--- src/rtl/nibble_serial_adder.sv ---
// Wide adder built from one 4-bit x74283 slice, stepped one nibble per clock, LSB first.
// Define NIBBLE_SUB_EN to add the `sub` port, which selects A-B instead of A+B+cin.

module x74283 (
    input  logic [3:0] A,
    input  logic [3:0] B,
    input  logic       C_1,
    output logic [3:0] S,
    output logic       C4
);
    assign {C4, S} = {1'b0, A} + {1'b0, B} + {4'b0000, C_1};
endmodule

module nibble_serial_adder #(
    parameter int NIBBLES = 4,
    localparam int W = 4 * NIBBLES
) (
    input  logic         CP,
    input  logic         CR,
    input  logic         in_valid,
    output logic         in_ready,
    input  logic [W-1:0] A,
    input  logic [W-1:0] B,
    input  logic         cin,
`ifdef NIBBLE_SUB_EN
    input  logic         sub,
`endif
    output logic         out_valid,
    input  logic         out_ready,
    output logic [W-1:0] S,
    output logic         CO,
    output logic         OVF
);
    localparam int IW = (NIBBLES > 1) ? $clog2(NIBBLES) : 1;
    localparam logic [IW-1:0] LAST = IW'(NIBBLES - 1);

    typedef enum logic [1:0] {IDLE, RUN, DONE} state_t;

    state_t         state_q, state_d;
    logic [IW-1:0]  idx_q, idx_d;
    logic           carry_q, carry_d;
    logic [W-1:0]   opa_q, opa_d;
    logic [W-1:0]   opb_q, opb_d;
    logic [W-1:0]   s_q, s_d;
    logic           co_q, co_d;
    logic           ovf_q, ovf_d;

    logic [3:0]     slice_a, slice_b, slice_s;
    logic           slice_co;

    assign slice_a = opa_q[4*idx_q +: 4];
    assign slice_b = opb_q[4*idx_q +: 4];

    x74283 u_slice (
        .A   (slice_a),
        .B   (slice_b),
        .C_1 (carry_q),
        .S   (slice_s),
        .C4  (slice_co)
    );

    always_comb begin
        state_d = state_q;
        idx_d   = idx_q;
        carry_d = carry_q;
        opa_d   = opa_q;
        opb_d   = opb_q;
        s_d     = s_q;
        co_d    = co_q;
        ovf_d   = ovf_q;
        case (state_q)
            IDLE: begin
                if (in_valid) begin
                    opa_d   = A;
                    // opB holds the effective addend, so OVF can use it directly
`ifdef NIBBLE_SUB_EN
                    if (sub) begin
                        opb_d   = ~B;
                        carry_d = 1'b1;
                    end else begin
                        opb_d   = B;
                        carry_d = cin;
                    end
`else
                    opb_d   = B;
                    carry_d = cin;
`endif
                    idx_d   = '0;
                    state_d = RUN;
                end
            end
            RUN: begin
                s_d[4*idx_q +: 4] = slice_s;
                carry_d = slice_co;
                if (idx_q == LAST) begin
                    co_d    = slice_co;
                    ovf_d   = (opa_q[W-1] == opb_q[W-1]) && (slice_s[3] != opa_q[W-1]);
                    state_d = DONE;
                end else begin
                    idx_d = idx_q + 1'b1;
                end
            end
            DONE: begin
                if (out_ready) state_d = IDLE;
            end
            default: state_d = IDLE;
        endcase
    end

    always_ff @(posedge CP or negedge CR) begin
        if (!CR) begin
            state_q <= IDLE;
            idx_q   <= '0;
            carry_q <= 1'b0;
            opa_q   <= '0;
            opb_q   <= '0;
            s_q     <= '0;
            co_q    <= 1'b0;
            ovf_q   <= 1'b0;
        end else begin
            state_q <= state_d;
            idx_q   <= idx_d;
            carry_q <= carry_d;
            opa_q   <= opa_d;
            opb_q   <= opb_d;
            s_q     <= s_d;
            co_q    <= co_d;
            ovf_q   <= ovf_d;
        end
    end

    assign in_ready  = (state_q == IDLE);
    assign out_valid = (state_q == DONE);
    assign S         = s_q;
    assign CO        = co_q;
    assign OVF       = ovf_q;

endmodule
--- config.mk ---
export PLATFORM = asap7
export DESIGN_NAME = nibble_serial_adder
export DESIGN_NICKNAME = d
export VERILOG_FILES = /design/src/rtl/nibble_serial_adder.sv
export SDC_FILE = /design/constraint.sdc
export NUM_CORES = 1
export LEC_CHECK = 0
export ABC_AREA = 1
export BUFFER_PORTS_ARGS = -buffer_cell BUFx2_ASAP7_75t_R
export CAP_MARGIN = 20
export CORE_ASPECT_RATIO = 0.5
export CORE_MARGIN = 1
export CORE_UTILIZATION = 55
export CORNER = TC
export DETAILED_ROUTE_END_ITERATION = 8
export PLACE_DENSITY_LB_ADDON = 0.2
export SYNTH_ARGS = -nofsm -noshare
export SYNTH_HDL_FRONTEND = slang
export SYNTH_SLANG_ARGS = --single-unit
--- constraint.sdc ---
# times in ps, capacitances in fF
create_clock -name CP -period 440 [get_ports CP]
set_input_delay 66 -clock CP [delete_from_list [all_inputs] [get_ports CP]]
set_output_delay 66 -clock CP [all_outputs]
set_load 3 [all_outputs]
# After elaboration in Yosys (flattened, before gate mapping)
# Cells that the tools add are included.
# classes
add_sub_neg	4
n_eq_ne	9
n_shift	4
muxes	10
n_reduce_logical	8
# op_table
op	count
$neg 4->34	1
$shift 4x34->16 const A	1
$shiftx 4x34->16	1
$shiftx 16x5->4	2
$bwmux 16	1
$mux 2	5
$ne 2x2->1 const B	3
$pmux 2 s3	1
$reduce_and 2->1	3
$reduce_and 3->1	2
$add 4x4->5	1
$add 5x1->5	1
$eq 2x2->1 const B	2
$pmux 2 s2	1
$add 2x1->2 const B	1
$eq 2x1->1 const B	1
$logic_not 2->1	1
$ne 2x1->1 const B	1
$pmux 1 s2	1
$reduce_bool 2->1	1
$eq 1x1->1	1
$logic_and 1x1->1	1
$mux 1	1
$ne 1x1->1	1
# word_totals
ff_bits	55
input_bits	37
output_inout_bits	20
word_cells	43

# Depth between registers and ports, before layout
# logic_depth
ltp_word	5
ltp_mapped	15
depth_no_buf	13

# Hierarchy
# A second synthesis with hierarchy kept.
# unflattened
hier_cells	315
hier_area_um2	44.600
# by_module_without_submodules
module	instances	cells_per_inst	area_per_inst_um2	seq_area_each_um2
nibble_serial_adder	1	292	42.165	20.849
x74283	1	23	2.435	0.000

# Worst setup path before layout
# No wires, ideal clock.
# synth_path
path_type	reg-to-reg
startpoint	register idx_q[0]
endpoint	register carry_q
setup_ps	19.0
t_arrival_ps	368.3
required_time_ps	421.0
slack_ps	52.7
stages_incl_launch_ff	15
path_buffers	2
period_less_slack_ps	387.3
cell_sequence	DFFASRHQNx1 -> BUFx12f -> BUFx12f -> NOR2x2 -> INVx1 -> OA22x2 -> OA211x2 -> FAx1 -> FAx1 -> INVx1 -> NOR2x1 -> OAI21x1 -> INVx1 -> NAND2x1 -> AO21x1
# synth_via
elab_chain_len	4
word_cells_on_any_way	5
classes_between	2 x add/sub; 2 x shift; 1 x mux
# synth_rtl
item	line_no	source
start, declared	40	logic [IW-1:0] idx_q, idx_d;
start signal, assigned	122	idx_q <= idx_d;
$shiftx 16x5->4, on equally long branches	51, 52	
$add 4x4->5 *	11	assign {C4, S} = {1'b0, A} + {1'b0, B} + {4'b0000, C_1};
$add 5x1->5 *	11	
$pmux 1 s2 *	71	case (state_q)
end signal, assigned	123	carry_q <= carry_d;
end, declared	41	logic carry_q, carry_d;
# Mark *: on every way between the ends. The rest lies on a longest branch, timed or not.
# A chain may end at the register's enable or synchronous reset.

# Worst setup path in the final report
# layout_path
startpoint	register idx_q[1]
endpoint	register carry_q
# Same word-level chain as after synthesis.

==> results.rst <==
.. list-table::
   :header-rows: 1

   * - Metric
     - Value
   * - Class of the worst hold path
     - input port to flip-flop
   * - Per-cell via count in the routed design
     - 6.44
   * - Placement Rows
     - 22
   * - Initial standard-cell utilization of the core
     - 57.5%
   * - Result of the run
     - complete, no violations
   * - Detailed-route via count
     - 2835
   * - Number of detailed-routing iterations run before antenna repair
     - 3
   * - Post-CTS clock slew at the launch and capture registers of the worst setup and hold paths
     - 27 ps
   * - Post-cts resize count
     - 0
   * - Worst setup slack before clock tree synthesis
     - 22.5 ps
   * - Required time of the critical path
     - 482 ps
   * - Headroom to the max-slew limit
     - 24.4%
   * - RD Place Congestion
     - 0.545
   * - Sequential share of the synthesized area
     - 49.4%
   * - Leakage power
     - 30.0 nW
   * - Arrival time at the worst endpoint
     - 451 ps
   * - Total number of nets in the final design
     - 436
   * - Number of global-route vias before repair
     - 2716
   * - Share of cells above drive strength 1
     - 26.3%
   * - Top flip-flop cell by instance count after synthesis
     - DFFASRHQNx1
   * - Final critical delay including setup and external delays
     - 409 ps
   * - Total Routed Length
     - 761 um
   * - CTS root buffer
     - BUFx4
   * - Final worst-path cycle share
     - 92.9%
   * - Std-Cell Core Area
     - 73.5 um2
   * - Area of the die
     - 118 um2
   * - Leading post-synthesis cells by instance count
     - 63 x NOR2x1, 55 x DFFASRHQNx1, 48 x AO21x1, 32 x INVx1, 12 x OAI21x1
   * - Total standard cell area after synthesis
     - 42.2 um2
   * - Share of async-settable or async-resettable flops after synthesis
     - 100%
   * - Max Slew Vio Count
     - 0
   * - Top-count cell post-synth
     - NOR2x1
   * - Clock latency on the worst-skew pair
     - 59 ps
   * - Post-layout util
     - 67.3%
   * - Final number of hold-violating endpoints
     - 0
   * - TritonCTS Sinks
     - 55
   * - Maximum clock frequency
     - 2450 MHz
   * - Total DRC errors in the routed layout
     - 0
   * - Top Usage Layer GRT
     - M2
   * - Smallest setup slack after layout
     - 31.3 ps
   * - Sort of element at the start of the critical path
     - flip-flop
   * - Power density relative to cell area
     - 19400 mW/mm2
   * - # IOs
     - 57
   * - M3 Resource Use GR
     - 15.2%
   * - Sum of negative setup slack
     - 0 ps
   * - TritonCTS Buffers
     - 5
   * - Average size of a mapped cell
     - 0.146 um2
   * - Synth area leader
     - DFFASRHQNx1
   * - Top cells by area in the synthesized netlist
     - DFFASRHQNx1 49%, NOR2x1 13%, AO21x1 9.9%, INVx1 3.3%, OAI21x1 3.3%
   * - Quantity of I/O buffers inserted on ports
     - 56
   * - Number of H-tree branching levels
     - 2
   * - Vertical extent of the die
     - 8.20 um
   * - Wirelength per Cell
     - 1.73 um
   * - Worst Tran Pin Value
     - 242 ps
   * - Clock tree buffer depth
     - 2
   * - Library cells used by synthesis
     - 29
   * - Overall power after layout
     - 0.961 mW
   * - Initial drt markers
     - 77
   * - Post-synthesis instance total
     - 289
   * - Routing usage on M4
     - 3.11%
   * - Type of the worst setup path
     - flip-flop to flip-flop
   * - Post-CTS Hold Fix Bufs
     - 0
   * - Remaining number of nets flagged by the antenna check after routing
     - 0
   * - Wire length of the first global-routing pass
     - 1260 um
   * - Area share of the largest cell type after synthesis
     - 49.4%
   * - Worst Clk Skew
     - 3.48 ps
   * - M2 routing resource usage after global routing
     - 19.2%
   * - Max IR drop VDD
     - 8.75 mV
   * - Max Cap Violations
     - 0
   * - Clock tree from TritonCTS
     - done
   * - Synthesis warning total
     - 1
   * - Layout overhead on the synthesized area
     - 17.0%
   * - Gr usage total
     - 8.26%
   * - Capturing element type of the critical path
     - flip-flop
   * - Diode count
     - 0
   * - Max FO, Critical Path
     - 6
   * - Count of final setup violators
     - 0
   * - Setup repair after global routing missed its margin
     - no
   * - Synth Register Bits
     - 55
   * - Die boundary width
     - 14.4 um
   * - Maximum number of pins on one net before global-route repair
     - 66
   * - Post-DP HPWL
     - 580 um
   * - Gr ovfl total
     - 0
## cell families after synthesis
| group | synth area share [%] |
|---|---|
| flip-flops | 49.4 |
| AO/OA/AOI/OAI | 19.1 |
| adder cells (fa/ha/maj) | 0.967 |
| XOR/XNOR | 1.14 |
| AND/OR/NAND/NOR | 21.6 |
| buffers and inverters | 7.77 |
| other | 0.104 |
## metal layers
layer / part of all wire (%) / wire length, um
M6: 0 / 0
M4: 11 / 87
M2: 38 / 287
M7: 0 / 0
M5: 4.9 / 37
M3: 46 / 349
## power breakdown
| group | total, mW | internal [mW] | switching (mW) | leakage, nW |
|---|---|---|---|---|
| clock | 0.0654 | 0.0231 | 0.0422 | 0.665 |
| combinational | 0.584 | 0.252 | 0.331 | 19.8 |
| sequential | 0.312 | 0.253 | 0.0592 | 9.46 |
## path summary, 6_finish.rpt
| check | startpoint | end | slack (ps) | depth (start not counted) |
|---|---|---|---|---|
| setup reg to reg | idx_q[1] | carry_q | 31 | 12 |
| hold reg to reg | OVF | OVF | 70 | 3 |
| min in group asynchronous | CR | opb_q[6] | 55 | 1 |
| max in group asynchronous | CR | S[4] | 341 | 1 |
| setup / recovery | idx_q[1] | carry_q | 31 | 12 |
| hold / removal | B[15] | opb_q[15] | 24 | 2 |
## cell usage in the layout, fill, tap and decap left out, drive strengths merged
cell,netlist,layout
AND2,9,9
AND3,7,7
AO21,48,48
AO32,1,1
AOI21,3,3
AOI22,2,2
BUF,13,66
DFFASRHQN,55,55
FA,2,2
INV,35,35
NAND2,12,12
NOR2,67,67
OA21,10,10
OA211,2,2
OA22,2,2
OAI21,12,12
OAI22,1,1
OR2,2,2
OR3,2,2
TIEHI,1,55
XOR2,3,3
## metrics by stage
| stage | std cells | hold slack, ps | instance area (um2) |
|---|---|---|---|
| 4_1_cts | 439 | 22.4 | 49.3 |
| 6_report | 440 | 23.7 | 49.4 |
| 5_1_grt | 440 | 19.8 | 49.4 |
| 3_5_place_dp | 433 | 70.2 | 48.7 |
| 2_1_floorplan | 343 | 44.8 | 44.6 |
| 3_3_place_gp | 433 | 70.0 | 48.7 |
## worst max-delay path, stage by stage (launching register included)
cell         delay (ps)
DFFASRHQNx1          99
NOR2x2               35
INVx1                24
OA22x2               31
OA211x2              39
FAx1                 37
FAx1                 36
INVx1                18
NOR2x1               15
OAI21x1              16
INVx1                11
NAND2x1              10
AO21x1               20
## flip-flops by register name, summed over array words and instances (netlist names)
register	count
CO	1
OVF	1
S	16
carry_q	1
idx_q	2
opa_q	16
opb_q	16
state_q	2
## timing repair
| action | in CTS | in global routing |
|---|---|---|
| endpoints found under the setup margin | 0 | 1 |
| setup buffers | 0 | 1 |
| hold endpoints to repair | 0 | 0 |
## cell type report
| class | count | area [um2] |
|---|---|---|
| Fill cell | 426 | 24.0 |
| Sequential cell | 55 | 20.8 |
| Multi-Input combinational cell | 185 | 18.1 |
| Timing Repair Buffer | 60 | 4.55 |
| Tie cell | 55 | 2.41 |
| Inverter | 35 | 1.69 |
| Tap cell | 44 | 1.28 |
| Clock buffer | 6 | 0.583 |
No activity file was read; power rests on OpenSTA's default activity.
